### config.mk
export PLATFORM = ihp-sg13g2
export DESIGN_NAME = interrupt_controller
export DESIGN_NICKNAME = d
export VERILOG_FILES = /design/src/rtl/interrupt_controller.sv
export SDC_FILE = /design/constraint.sdc
export NUM_CORES = 1
export LEC_CHECK = 0
export ABC_AREA = 1
export BUFFER_PORTS_ARGS = -buffer_cell sg13g2_buf_2
export CORE_MARGIN = 18
export CORE_UTILIZATION = 50
export CTS_CLUSTER_SIZE = 7
export DETAILED_ROUTE_END_ITERATION = 8
export GPL_TIMING_DRIVEN = 0
export PLACE_DENSITY = 0.82
export SLEW_MARGIN = 20
export SYNTH_ARGS = -nofsm -noshare
export SYNTH_HDL_FRONTEND = slang
export SYNTH_SLANG_ARGS = --single-unit
### constraint.sdc
create_clock -name clk_i -period 1.7 [get_ports clk_i]
set_clock_uncertainty 0.2 [all_clocks]
set_input_delay 0.34 -clock clk_i [delete_from_list [all_inputs] [get_ports clk_i]]
set_output_delay 0.34 -clock clk_i [all_outputs]
set_load 0.01 [all_outputs]
### src/rtl/interrupt_controller.sv
// Eight-line rising-edge interrupt controller: synchronizers, pending/mask
// registers and a non-nesting IDLE/REQUEST/SERVICE handshake with the core.
module interrupt_controller #(
    parameter int SYNC_STAGES = 2
) (
    input  logic       clk_i,
    input  logic       rst_i,
    input  logic [7:0] irq_in_i,
    input  logic       mask_we_i,
    input  logic [7:0] mask_in_i,
    input  logic       irq_ack_i,
    input  logic       irq_eoi_i,
    output logic       irq_req_o,
    output logic [2:0] irq_id_o,
    output logic [7:0] pending_o,
    output logic [7:0] mask_o,
    output logic       busy_o
);

    typedef enum logic [1:0] {IDLE, REQUEST, SERVICE} state_e;

    state_e                        state_q, state_d;
    logic [SYNC_STAGES-1:0][7:0]   sync_q;
    logic [7:0]                    hist_q;
    logic [SYNC_STAGES:0]          arm_q;
    logic [7:0]                    pending_q, pending_d;
    logic [7:0]                    mask_q, mask_d;
    logic                          req_q, req_d;
    logic [2:0]                    id_q, id_d;
    logic [7:0]                    rise, elig, clr;
    logic [2:0]                    top_id;

    // arm_q tracks which pipeline stages hold samples taken after reset, so a
    // line held high through reset is never mistaken for a fresh edge.
    always_ff @(posedge clk_i or posedge rst_i) begin
        if (rst_i) begin
            sync_q <= '0;
            hist_q <= '0;
            arm_q  <= '0;
        end else begin
            sync_q <= {sync_q[SYNC_STAGES-2:0], irq_in_i};
            hist_q <= sync_q[SYNC_STAGES-1];
            arm_q  <= {arm_q[SYNC_STAGES-1:0], 1'b1};
        end
    end

    assign rise = sync_q[SYNC_STAGES-1] & ~hist_q & {8{arm_q[SYNC_STAGES]}};
    assign elig = pending_q & mask_q;

    always_comb begin
        top_id = '0;
        for (int i = 0; i < 8; i++)
            if (elig[i]) top_id = 3'(i);
    end

    always_ff @(posedge clk_i or posedge rst_i) begin
        if (rst_i) state_q <= IDLE;
        else       state_q <= state_d;
    end

    always_comb begin
        state_d = state_q;
        case (state_q)
            IDLE:    if (|elig) state_d = REQUEST;
            REQUEST: begin
                if (irq_ack_i)            state_d = SERVICE;
                else if (!mask_q[id_q])   state_d = IDLE;
            end
            SERVICE: if (irq_eoi_i) state_d = IDLE;
            default: state_d = IDLE;
        endcase
    end

    always_comb begin
        req_d = 1'b0;
        id_d  = id_q;
        clr   = '0;
        case (state_q)
            IDLE: if (|elig) begin
                req_d = 1'b1;
                id_d  = top_id;
            end
            REQUEST: begin
                if (irq_ack_i)          clr   = 8'(1) << id_q;
                else if (mask_q[id_q])  req_d = 1'b1;
            end
            default: ;
        endcase
    end

    // A new edge on a bit being acknowledged keeps that bit pending.
    assign pending_d = (pending_q & ~clr) | rise;
    assign mask_d    = mask_we_i ? mask_in_i : mask_q;

    always_ff @(posedge clk_i or posedge rst_i) begin
        if (rst_i) begin
            pending_q <= '0;
            mask_q    <= '0;
            req_q     <= 1'b0;
            id_q      <= '0;
        end else begin
            pending_q <= pending_d;
            mask_q    <= mask_d;
            req_q     <= req_d;
            id_q      <= id_d;
        end
    end

    assign irq_req_o = req_q;
    assign irq_id_o  = id_q;
    assign pending_o = pending_q;
    assign mask_o    = mask_q;
    assign busy_o    = (state_q == SERVICE);

endmodule

# After elaboration in Yosys (flattened, before gate mapping)
# Index checks and enable logic that the tools add are counted.
# word_totals
regBits	49
latchBits	0
ramBits	0
rom_bits	0
input_bits	21
output_inout_bits	21
wordCells	47
mem_count	0
# classes
n_addsub	0
n_mul	0
div_mod_pow	0
n_lt_le_gt_ge	1
eq_ne	5
n_shift	1
muxes	20
bitwise_logic	7
reduce_logical	4
# ops
cell	count
$and 8x8->8	4
$mux 3	6
$mux 8	2
$not 8->8	2
$mux 2	4
$or 8x8->8	1
$reduce_or 8->1	1
$shl 1x3->8 const A	1
$pmux 2 s3	1
$mux 1	5
$lt 3x4->1 const B	1
$ne 2x2->1 const B	2
$bmux 1 s3	1
$ne 3x3->1 const B	1
$reduce_and 3->1	1
$eq 2x1->1 const B	1
$eq 2x2->1 const B	1
$logic_not 2->1	1
$pmux 1 s2	1
$reduce_and 2->1	1

# Depth between registers and ports, before layout
# Gate-level depths: netlist of the first run.
# logic_depth
ltp_word	8
mapped_depth	8
ltp_nobuf	8

# Worst setup path after synthesis of the first run
# OpenSTA, ideal clock, no wires.
# synth_path
path_kind	input-to-reg
startpoint	input port mask_we_i
endpoint	register mask_q[2] (netlist: mask_o[2])
setup_ns	0.122
arrival_time_ns	0.690
required_ns	1.378
path_slack_ns	0.688
path_stages	2
n_path_buf	1
path_cell_list	buf_1 mux2_1
# synth_lines
element	line_no	rtl
start: declaration	9	input logic mask_we_i,
end signal: assignment	103	mask_q <= mask_d;
end: declaration	27	logic [7:0] mask_q, mask_d;
# No word-level cell between the ends.

# Worst setup path after layout of the first run
# layout_path
startpoint	register id_q[0] (netlist: irq_id_o[0])
endpoint	register req_q (netlist: irq_req_o)
# layout_via
elab_chain_cells	5
# layout_lines
element	line_no	rtl
start: declaration	29	logic [2:0] id_q, id_d;
start signal: assignment	105	id_q <= id_d;
$bmux 1 s3	85	else if (mask_q[id_q]) req_d = 1'b1;
$mux 1 (implied by the code)	85	
$mux 1	85	
$mux 1	84	if (irq_ack_i) clr = 8'(1) << id_q;
$pmux 1 s2	78	case (state_q)
named net req_d	28	logic req_q, req_d;
end signal: assignment	104	req_q <= req_d;
end: declaration	28	
# The timed path passes the listed nets, and every way through them passes these cells. The select of a mux whose other input is x is not followed.
# A chain may end at the register's enable or synchronous reset.

==> results of run 1 <==
## cell families (layout without fill, tap and decap cells)
logic type | after synthesis | in the layout | share of synthesized area
AO/OA/AOI/OAI | 23 | 23 | 0.0618
other | 1 | 1 | 0.00213
flip-flops | 49 | 49 | 0.705
AND/OR/NAND/NOR | 61 | 61 | 0.157
buffers and inverters | 11 | 90 | 0.0314
multiplexers | 8 | 8 | 0.0426
## layer usage
| metal | wire length [um] | vias to the layer above | global-route usage |
|---|---|---|---|
| Metal2 | 2890 | 547 | 0.155 |
| Metal5 | 12 | - | 0 |
| Metal4 | 190 | 2 | 0 |
| Metal3 | 2300 | 33 | 0.0832 |
| Metal1 | - | 693 | - |
## cell type report
type | count | area (um^2) | share of cell area
clock inverter | 7 | 38.1 | 0.00902
clock buffer | 9 | 131 | 0.0309
multi-input combinational | 92 | 891 | 0.211
timing repair buffer | 63 | 648 | 0.153
buffer | 3 | 61.7 | 0.0146
sequential | 49 | 2400 | 0.569
inverter | 8 | 45.4 | 0.0107
tie | 1 | 7.26 | 0.00172
## final timing paths
path	startpoint	end	slack [ns]	cells past startpoint
hold reg to reg	sync_q[1]	sync_q[9]	-0.0006	0
hold / removal	sync_q[1]	sync_q[9]	-0.0006	0
max in group asynchronous	rst_i	sync_q[3]	0.51	5
min in group asynchronous	rst_i	mask_o[7]	0.41	3
setup / recovery	irq_id_o[0]	irq_req_o	0.44	8
setup reg to reg	irq_id_o[0]	irq_req_o	0.44	8
## sequential cells by signal (all words and copies together), names as in the netlist
signal,count
arm_q,3
hist_q,8
irq_id_o,3
irq_req_o,1
mask_o,8
pending_o,8
state_q,2
sync_q,16
## per-stage QoR
| stage | area [um^2] | power [mW] | setup slack [ns] |
|---|---|---|---|
| after floorplan | 3410 | 2.25 | 0.0954 |
| after global placement | 3770 | 2.45 | -0.217 |
| after detailed placement | 3840 | 2.48 | 0.264 |
| after CTS | 4220 | 2.95 | 0.445 |
| after global routing | 4220 | 3.08 | 0.341 |
| final | 4220 | 2.93 | 0.442 |
## power breakdown
group | total [mW] | switching [mW] | internal, mW
Sequential | 1.87 | 0.109 | 1.76
Combinational | 0.605 | 0.322 | 0.284
Clock | 0.452 | 0.244 | 0.207
Total | 2.93 | 0.676 | 2.25
## cells in the final DEF, fill, tap and decap left out
cell type	netlist	final
buf_16	1	1
buf_2	1	41
o21ai_1	18	18
a21oi_1	4	4
nand3_1	9	9
nand2_1	27	27
nor2b_1	2	2
nand2b_2	1	1
inv_2	1	1
buf_1	1	11
nand3b_1	1	1
nand2_2	12	12
dlygate4sd3_1	0	13
a22oi_1	1	1
tiehi	1	1
inv_1	7	14
nand2b_1	1	1
dfrbpq_1	49	49
nor2_2	4	4
mux2_1	8	8
buf_4	0	9
nor2_1	4	4
==> qor.yml, run 1 <==
yosys:
  ys_seq_area_frac: 0.705
  ys.warnings.count: 1
  synth_commonest_cells: "49 x dfrbpq_1, 27 x nand2_1, 18 x o21ai_1"
  synth_top_cell_area_share: 0.705
  synth_cell_types: 20
  yosysMostFrequentCell: "dfrbpq_1"
  synth.area.top_cells: "dfrbpq_1 70%, nand2_1 5.8%, o21ai_1 4.8%"
  ys_ff_latch: 49
  synth_area_um2: 3410
  avgSynthCellArea_um2: 22.3
  synth_nets: 174
  synth_area_leader_cell: "dfrbpq_1"
  syn_inst: 153
  synth_ff_type: "dfrbpq_1"
clock_network:
  cts_tree: "done"
  clock-sinks: 49
  cts.reportedPaths.clkPinSlew_ns: 0.05
  cts_setup_buffers: 0
  clkLatencyLatePin_ns: 0.23
  ctsResizeCount: 0
  cts_hold_buffers: 13
  clockRootBuffer: "buf_4"
  cts_made_buffers: 9
  h-tree-depth: 3
  clk_path_buf_depth: 2
sta:
  setup_violations: 0
  fmax_ghz: 0.795
  maxSlewViolCount: 0
  drv_fanout: 0
  relSlewSlack: 0.909
  worst_pin_slew_ns: 0.229
  whs_ns: -0.000616
  final_hold_viol_count: 2
  period_needed_ns: 1.26
  rsz0062_at_grt: "no"
  post-route-period-util: 0.740
  tns_ns: 0
floorplanning:
  rows: 21
  die_height_um: 119
  die-area_um2: 14000
  tapCellCount: 0
  coreArea_um2: 6520
  die_w_um: 119
  io_pins: 42
  initial_utilization: 0.523
setup_path:
  path_common_cell: "nor2_2"
  critPathMaxStageDelay_ns: 0.23
  startpoint_type: "flip-flop"
  cp_num_buf_inv: 2
  arrival_ns: 1.17
  cpLargestDelayFamily: "simple AND/OR/NAND/NOR gates"
  worstPathMaxFanout: 8
  crit_chain: "buf_16, buf_1, nor2_2, a21oi_1, nor2b_1, nor2_2, nand2_2, nand2_1"
  crit_slowest_cell: "dfrbpq_1"
  critPathRequiredTime_ns: 1.61
  critPathKind: "flip-flop to flip-flop"
  endpoint_kind: "flip-flop"
drt:
  drc_errors: 0
  drt_iter0_markers: 68
  antenna_left: 0
  wirelength_mm: 5.39
  first_pass_iters: 4
  wl_per_cell_um: 23.2
  vias: 1275
  viasPerCell: 5.50
global_route:
  grt_usage: 0.0574
  antenna_found_initial: 0
  grt_max_degree: 9
  grt_pass1_wl_mm: 8.53
  grt_pass1_vias: 1307
  grt_overflow_total: 0
layout:
  nets: 248
  synthToLayoutAreaGrowth_pct: 24.0
  utilization: 0.648
  diodes: 0
  layout-drive-gt1-share: 0.297
  n_fill_cell: 309
  instances_no_fill: 232
status:
  outcome: "complete, but fails checks"
  failed_checks: "negative hold slack"
place:
  post-place-cells: 203
  portBuffers: 40
  gp_congestion: 0.488
  place_hpwl_mm: 4.00
power_and_ir_drop:
  vdd_drop_max_mv: 4.67
  leakagePower_nw: 177
  power.density_nw_per_um2: 694
min_path:
  hold_path_class: "flip-flop to flip-flop"
job:
  maxCapViolations: 0
No activity file was read; power rests on OpenSTA's default activity.
==> inputs of run 2 (changes only) <==
--- a/config.mk
+++ b/config.mk
@@ -5,10 +5,10 @@
 export SDC_FILE = /design/constraint.sdc
 export NUM_CORES = 1
 export LEC_CHECK = 0
-export ABC_AREA = 1
+export ABC_AREA = 0
 export BUFFER_PORTS_ARGS = -buffer_cell sg13g2_buf_2
 export CORE_MARGIN = 18
-export CORE_UTILIZATION = 50
+export CORE_UTILIZATION = 47
 export CTS_CLUSTER_SIZE = 7
 export DETAILED_ROUTE_END_ITERATION = 8
 export GPL_TIMING_DRIVEN = 0
==> constraint.sdc (replaced) <==
create_clock -name clk_i -period 1.15 [get_ports clk_i]
set_clock_uncertainty 0.2 [all_clocks]
set_input_delay 0.23 -clock clk_i [delete_from_list [all_inputs] [get_ports clk_i]]
set_output_delay 0.23 -clock clk_i [all_outputs]
set_load 0.01 [all_outputs]
==> qor.yml, run 2 <==
status:
  outcome: "complete, but fails checks"  # unchanged
  failed_checks: "negative hold slack, negative setup slack"  # was negative hold slack
sta:
  rsz0062_at_grt: "yes"  # was no
  setup_ws_ns: -0.0702  # was 0.442 ns
  setup_violations: 3  # was 0
  maxSlewViolCount: 0  # unchanged
  relSlewSlack: 0.908  # was 0.909
  post-route-period-util: 1.06  # was 0.740
  whs_ns: -0.00435  # was -0.000616 ns
  final_hold_viol_count: 4  # was 2
  worst_pin_slew_ns: 0.230  # was 0.229 ns
  fmax_ghz: 0.820  # was 0.795 GHz
  drv_fanout: 0  # unchanged
  period_needed_ns: 1.22  # was 1.26 ns
global_route:
  metal4_usage: 0  # unchanged
  antenna_found_initial: 0  # unchanged
  grt_util_metal2: 0.149  # was 0.155
  grt_pass1_vias: 1335  # was 1307
  grt_overflow_total: 0  # unchanged
  grt_max_degree: 9  # unchanged
  metal3_usage: 0.0895  # was 0.0832
  grt_usage: 0.0578  # was 0.0574
  top_usage_layer: "Metal2"  # unchanged
  grt_pass1_wl_mm: 8.81  # was 8.53 mm
floorplanning:
  die_w_um: 119  # about the same
  io_pins: 42  # unchanged
  rows: 21  # unchanged
  tapCellCount: 0  # unchanged
  coreArea_um2: 6550  # was 6520 um^2
  initial_utilization: 0.496  # was 0.523
  die-area_um2: 14200  # was 14000 um^2
  die_height_um: 119  # about the same
power_and_ir_drop:
  power.density_nw_per_um2: 1010  # was 694 nW/um^2
  vdd_drop_max_mv: 4.69  # was 4.67 mV
  p_clk_frac: 0.149  # was 0.154
  finalPower_mw: 4.51  # was 2.93 mW
  leakagePower_nw: 172  # was 177 nW
  power_frac_comb: 0.224  # was 0.207
  p_int_mw: 3.49  # was 2.25 mW
  switching_share: 0.226  # was 0.231
  seq_power_share: 0.627  # was 0.639
  switching_power_mw: 1.02  # was 676 uW
layout:
  layout-drive-gt1-share: 0.296  # was 0.297
  largest_reg_flops: 16  # unchanged
  n_fill_cell: 274  # was 309
  mostFrequentLayoutCells: "41 x buf_2, 36 x dfrbpq_1, 30 x buf_1, 23 x dlygate4sd3_1, 21 x o21ai_1"  # was 49 x dfrbpq_1, 41 x buf_2, 27 x nand2_1, 18 x o21ai_1, 14 x inv_1
  fin_area_um2: 4450  # was 4220 um^2
  top_register: "sync_q"  # unchanged
  diodes: 0  # unchanged
  nets: 256  # was 248
  instances_no_fill: 240  # was 232
  layout_commonest_cell: "buf_2"  # was dfrbpq_1
  synthToLayoutAreaGrowth_pct: 36.9  # was 24.0%
setup_path:
  endpoint_kind: "flip-flop"  # unchanged
  critPathKind: "flip-flop to flip-flop"  # unchanged
  startpoint_type: "flip-flop"  # unchanged
  critPathRequiredTime_ns: 1.07  # was 1.61 ns
  arrival_ns: 1.14  # was 1.17 ns
  worstPathMaxFanout: 5  # was 8
clock_network:
  clock-sinks: 49  # unchanged
  clkLatencyLatePin_ns: 0.23  # about the same
  clk_path_buf_depth: 2  # unchanged
  cts_tree: "done"  # unchanged
  cts.reportedPaths.clkPinSlew_ns: 0.05  # about the same
  clockRootBuffer: "buf_4"  # unchanged
  h-tree-depth: 3  # unchanged
  cts_made_buffers: 9  # unchanged
drt:
  antenna_left: 0  # unchanged
  wl_metal2_mm: 3.18  # was 2.89 mm
  wl_metal3_mm: 2.55  # was 2.30 mm
  wirelength_mm: 5.98  # was 5.39 mm
  wl_per_cell_um: 24.9  # was 23.2 um
  drc_errors: 0  # unchanged
  drt_iter0_markers: 64  # was 68
  wl_metal4_um: 255  # was 190 um
  viasPerCell: 5.65  # was 5.50
  first_pass_iters: 4  # unchanged
  vias: 1355  # was 1275
yosys:
  synth_cell_types: 21  # was 20
  yosysMostFrequentCell: "dfrbpq_1"  # unchanged
  syn_inst: 130  # was 153
  synth_nets: 151  # was 174
  ys.warnings.count: 1  # unchanged
  synth.area.top_cells: "dfrbpq_1 74%, mux2_1 6.7%, o21ai_1 5.9%"  # was dfrbpq_1 70%, nand2_1 5.8%, o21ai_1 4.8%
  synth_area_um2: 3250  # was 3410 um^2
  synth_ff_type: "dfrbpq_1"  # unchanged
  ys_ff_latch: 49  # unchanged
  avgSynthCellArea_um2: 25.0  # was 22.3 um^2
  synth_top_cell_area_share: 0.739  # was 0.705
  synth_commonest_cells: "49 x dfrbpq_1, 21 x o21ai_1, 15 x nand2_1"  # was 49 x dfrbpq_1, 27 x nand2_1, 18 x o21ai_1
  synth_area_leader_cell: "dfrbpq_1"  # unchanged
  ys_seq_area_frac: 0.739  # was 0.705
place:
  place_hpwl_mm: 4.02  # was 4.00 mm
  portBuffers: 40  # unchanged
  placed_area_um2: 3670  # was 3840 um^2
  gp_congestion: 0.481  # was 0.488
  post-place-cells: 178  # was 203
job:
  maxCapViolations: 0  # unchanged
min_path:
  hold_path_class: "flip-flop to flip-flop"  # unchanged
## run 2: cell types whose count changed after synthesis, sizes merged, moves of 2 or more
cell / previous run / this run
nand2: 39 / 16
nand3: 9 / 0
a22oi: 1 / 7
mux2: 8 / 12
a21oi: 4 / 0
nor3: 0 / 2
inv: 8 / 5
and2: 0 / 3
or2: 0 / 2
o21ai: 18 / 21
nor2: 8 / 2
## run 2: critical path: stages (launching register included)
cell	delay, ns
dfrbpq_2	0.21
a22oi_1	0.14
nand2_2	0.10
o21ai_1	0.16
buf_2	0.13
mux2_1	0.17
## run 2: what timing repair did
item | 4_1_cts | 5_1_grt
endpoints found under the hold margin | 22 | 0
setup buffers | 2 | 21
gates resized for setup | 2 | 17
endpoints found under the setup margin | 5 | 7
pin swaps | 2 | 9
hold buffers | 23 | 0
## run 2: cell type report
type / instances / area [um^2] / share of cell area
multi-input combinational: 73 / 813 / 0.183
timing repair buffer: 94 / 973 / 0.219
sequential: 49 / 2420 / 0.545
tie: 1 / 7.26 / 0.00163
clock buffer: 9 / 131 / 0.0294
buffer: 2 / 30.8 / 0.00694
inverter: 5 / 30.8 / 0.00694
clock inverter: 7 / 38.1 / 0.00857
## run 2: worst paths after layout
path                                 from      endpoint  slack (ns)  cells past startpoint
worst min-delay path            sync_q[6]    sync_q[14]      -0.004                      0
worst max register to register  mask_o[4]   irq_id_o[0]       -0.07                      5
worst min register to register  sync_q[6]    sync_q[14]      -0.004                      0
max in group asynchronous           rst_i  pending_o[0]        0.11                      5
worst max-delay path            mask_o[4]   irq_id_o[0]       -0.07                      5
min in group asynchronous           rst_i     hist_q[1]        0.23                      4
## run 2: power groups by stage
stage / logic, mW / registers, mW / clock network [mW]
2_1_floorplan: 0.429 / 2.81 / 0
3_3_place_gp: 0.731 / 2.80 / 0
3_5_place_dp: 0.770 / 2.81 / 0
4_1_cts: 0.859 / 2.79 / 0.691
5_1_grt: 1.09 / 2.85 / 0.756
6_report: 1.01 / 2.83 / 0.670
## run 2: metrics by stage
step / setup WS, ns / hold WS [ns] / utilization / setup TNS [ns]
CTS: -0.00361 / 0.000114 / 0.647 / -0.00361
finish: -0.0702 / -0.00435 / 0.679 / -0.163
global placement: -0.0846 / -0.0161 / 0.551 / -3.79
global route: -0.0866 / 0.00343 / 0.679 / -0.311
detailed placement: -0.146 / -0.0158 / 0.560 / -3.32
floorplan: 0.0148 / -0.0164 / - / 0
## run 2: logic make-up after synthesis
group,share of synthesized area
flops,0.739
simple gates,0.0810
compound gates,0.0859
mux,0.0787
buf+inv,0.0134
other cells,0.00223
## run 2: layer usage
| layer | part of all wire | vias up |
|---|---|---|
| Metal4 | 0.043 | 0 |
| Metal3 | 0.43 | 44 |
| Metal5 | 0 | - |
| Metal1 | - | 707 |
| Metal2 | 0.53 | 604 |
==> inputs of run 3 (changes only) <==
==> constraint.sdc (replaced) <==
create_clock -name clk_i -period 1 [get_ports clk_i]
set_clock_uncertainty 0.2 [all_clocks]
set_input_delay 0.2 -clock clk_i [delete_from_list [all_inputs] [get_ports clk_i]]
set_output_delay 0.2 -clock clk_i [all_outputs]
set_load 0.01 [all_outputs]
==> qor.yml, run 3 (same netlist as run 2, synthesis figures left out) <==
status:
  outcome: "complete, but fails checks"  # unchanged
  failed_checks: "negative hold slack, negative setup slack"  # unchanged
power_and_ir_drop:
  leakagePower_nw: 163  # was 172 nW
  power.density_nw_per_um2: 1190  # was 1010 nW/um^2
  vdd_drop_max_mv: 8.31  # was 4.69 mV
clock_network:
  clock-sinks: 49  # unchanged
  clkLatencyLatePin_ns: 0.23  # about the same
  cts_tree: "done"  # unchanged
  cts.reportedPaths.clkPinSlew_ns: 0.05  # about the same
  clockRootBuffer: "buf_4"  # unchanged
  h-tree-depth: 3  # unchanged
  cts_made_buffers: 9  # unchanged
  clk_path_buf_depth: 2  # unchanged
drt:
  wl_metal3_mm: 2.47  # was 2.55 mm
  vias: 1423  # was 1355
  viasPerCell: 5.69  # was 5.65
  antenna_left: 0  # unchanged
  wl_per_cell_um: 27.0  # was 24.9 um
  drt_iter0_markers: 100  # was 64
  wirelength_mm: 6.74  # was 5.98 mm
  first_pass_iters: 4  # unchanged
  wl_metal2_mm: 3.88  # was 3.18 mm
  drc_errors: 0  # unchanged
  wl_metal4_um: 389  # was 255 um
floorplanning:
  die_height_um: 119  # unchanged
  rows: 21  # unchanged
  tapCellCount: 0  # unchanged
  initial_utilization: 0.496  # unchanged
  die-area_um2: 14200  # unchanged
  io_pins: 42  # unchanged
  coreArea_um2: 6550  # unchanged
  die_w_um: 119  # unchanged
place:
  dp_slack_ns: -0.265  # was -0.146 ns
  place_hpwl_mm: 4.11  # was 4.02 mm
  post-place-cells: 178  # unchanged
  portBuffers: 40  # unchanged
  gp_congestion: 0.505  # was 0.481
global_route:
  grt_pass1_wl_mm: 9.50  # was 8.81 mm
  grt_overflow_total: 0  # unchanged
  grt_max_degree: 9  # unchanged
  grt_pass1_vias: 1363  # was 1335
  antenna_found_initial: 0  # unchanged
  grt_usage: 0.0629  # was 0.0578
sta:
  period_needed_ns: 1.22  # about the same
  post-route-period-util: 1.22  # was 1.06
  whs_ns: -0.00148  # was -0.00435 ns
  fmax_ghz: 0.818  # was 0.820 GHz
  maxSlewViolCount: 0  # unchanged
  final_hold_viol_count: 1  # was 4
  relSlewSlack: 0.905  # was 0.908
  setup_ws_ns: -0.223  # was -0.0702 ns
  setup_violations: 17  # was 3
  tns_ns: -1.12  # was -0.163 ns
  drv_fanout: 0  # unchanged
  rsz0062_at_grt: "yes"  # unchanged
  worst_pin_slew_ns: 0.239  # was 0.230 ns
layout:
  nets: 266  # was 256
  synthToLayoutAreaGrowth_pct: 44.9  # was 36.9%
  largest_reg_flops: 16  # unchanged
  instances_no_fill: 250  # was 240
  utilization: 0.719  # was 0.679
  diodes: 0  # unchanged
  mostFrequentLayoutCells: "40 x buf_2, 31 x buf_1, 31 x dfrbpq_1, 21 x o21ai_1, 20 x dlygate4sd3_1"  # was 41 x buf_2, 36 x dfrbpq_1, 30 x buf_1, 23 x dlygate4sd3_1, 21 x o21ai_1
  n_fill_cell: 245  # was 274
  top_register: "sync_q"  # unchanged
  layout-drive-gt1-share: 0.348  # was 0.296
  layout_commonest_cell: "buf_2"  # unchanged
setup_path:
  critPathKind: "flip-flop to flip-flop"  # unchanged
  startpoint_type: "flip-flop"  # unchanged
  arrival_ns: 1.14  # about the same
  r2r_slack_ns: -0.22  # was -0.07 ns
  rr_startpoint: "mask_o[2]"  # was mask_o[4]
  r2r_end: "irq_id_o[1]"  # was irq_id_o[0]
  worstPathMaxFanout: 5  # unchanged
  endpoint_kind: "flip-flop"  # unchanged
  worst_r2r_path_depth: 5  # unchanged
  critPathRequiredTime_ns: 0.92  # was 1.07 ns
min_path:
  min_delay_path_depth: 0  # unchanged
  hold_path_class: "flip-flop to flip-flop"  # unchanged
  hold_path_end: "arm_q[1]"  # was sync_q[14]
  hp-start: "arm_q[0]"  # was sync_q[6]
job:
  maxCapViolations: 0  # unchanged
run 3: cell count changes in the layout (fill, tap and decap cells not counted), sizes merged:
cell,change
buf,+13
dlygate4sd3,-3
run 3: layout make-up:
cell class | instances | area, um^2 | share of cell area
flip-flops and latches | 49 | 2430 | 0.517
multi-input cells | 73 | 804 | 0.171
plain buffers | 2 | 30.8 | 0.00655
repair buffers | 104 | 1230 | 0.261
tie cells | 1 | 7.26 | 0.00154
inverters | 5 | 38.1 | 0.00809
clock inverters | 7 | 38.1 | 0.00809
clock buffers | 9 | 131 | 0.0277
run 3: routing by layer:
metal | up-vias | global-route usage | share of wire
Metal1 | 726 | - | -
Metal2 | 636 | 0.182 | 0.58
Metal3 | 59 | 0.0823 | 0.37
Metal4 | 2 | 0 | 0.058
Metal5 | - | 0 | 0.0010
run 3: how the worst max path moves through the flow:
| stage | from | end | slack, ns | cells after the start |
|---|---|---|---|---|
| 6_report | mask_o[2] | irq_id_o[1] | -0.22 | 5 |
| 5_1_grt | mask_o[2] | irq_id_o[0] | -0.27 | 5 |
| 4_1_cts | mask_o[7] | irq_id_o[1] | -0.08 | 5 |
| 3_5_place_dp | rst_i | mask_o[4] | -0.27 | 5 |
| 3_3_place_gp | mask_o[2] | irq_id_o[1] | -0.18 | 4 |
| 2_1_floorplan | mask_o[4] | irq_id_o[1] | -0.11 | 4 |
run 3: timing repair:
action | in CTS | in global routing
gates resized for setup | 19 | 18
setup endpoints to repair | 40 | 29
gates cloned | 0 | 0
endpoints found under the hold margin | 20 | 0
setup buffers | 23 | 16
hold buffers | 20 | 0
pin swaps | 9 | 13
run 3: through the flow:
stage                     power (mW)  area [um^2]
after global placement          4.12         3650
after floorplan                 3.78         3290
after detailed placement        4.16         3710
final                           5.61         4710
after global routing            5.83         4710
after CTS                       5.24         4480
run 3: worst max-delay path: stages, from the launching register on:
cell	delay, ns
dfrbpq_2	0.21
a22oi_1	0.15
nand2_1	0.13
o21ai_1	0.15
buf_2	0.12
mux2_1	0.16
run 3: where the power goes:
part	switching (mW)	internal [mW]
combinational	0.659	0.921
clock	0.413	0.352
sequential	0.205	3.06
total	1.28	4.33
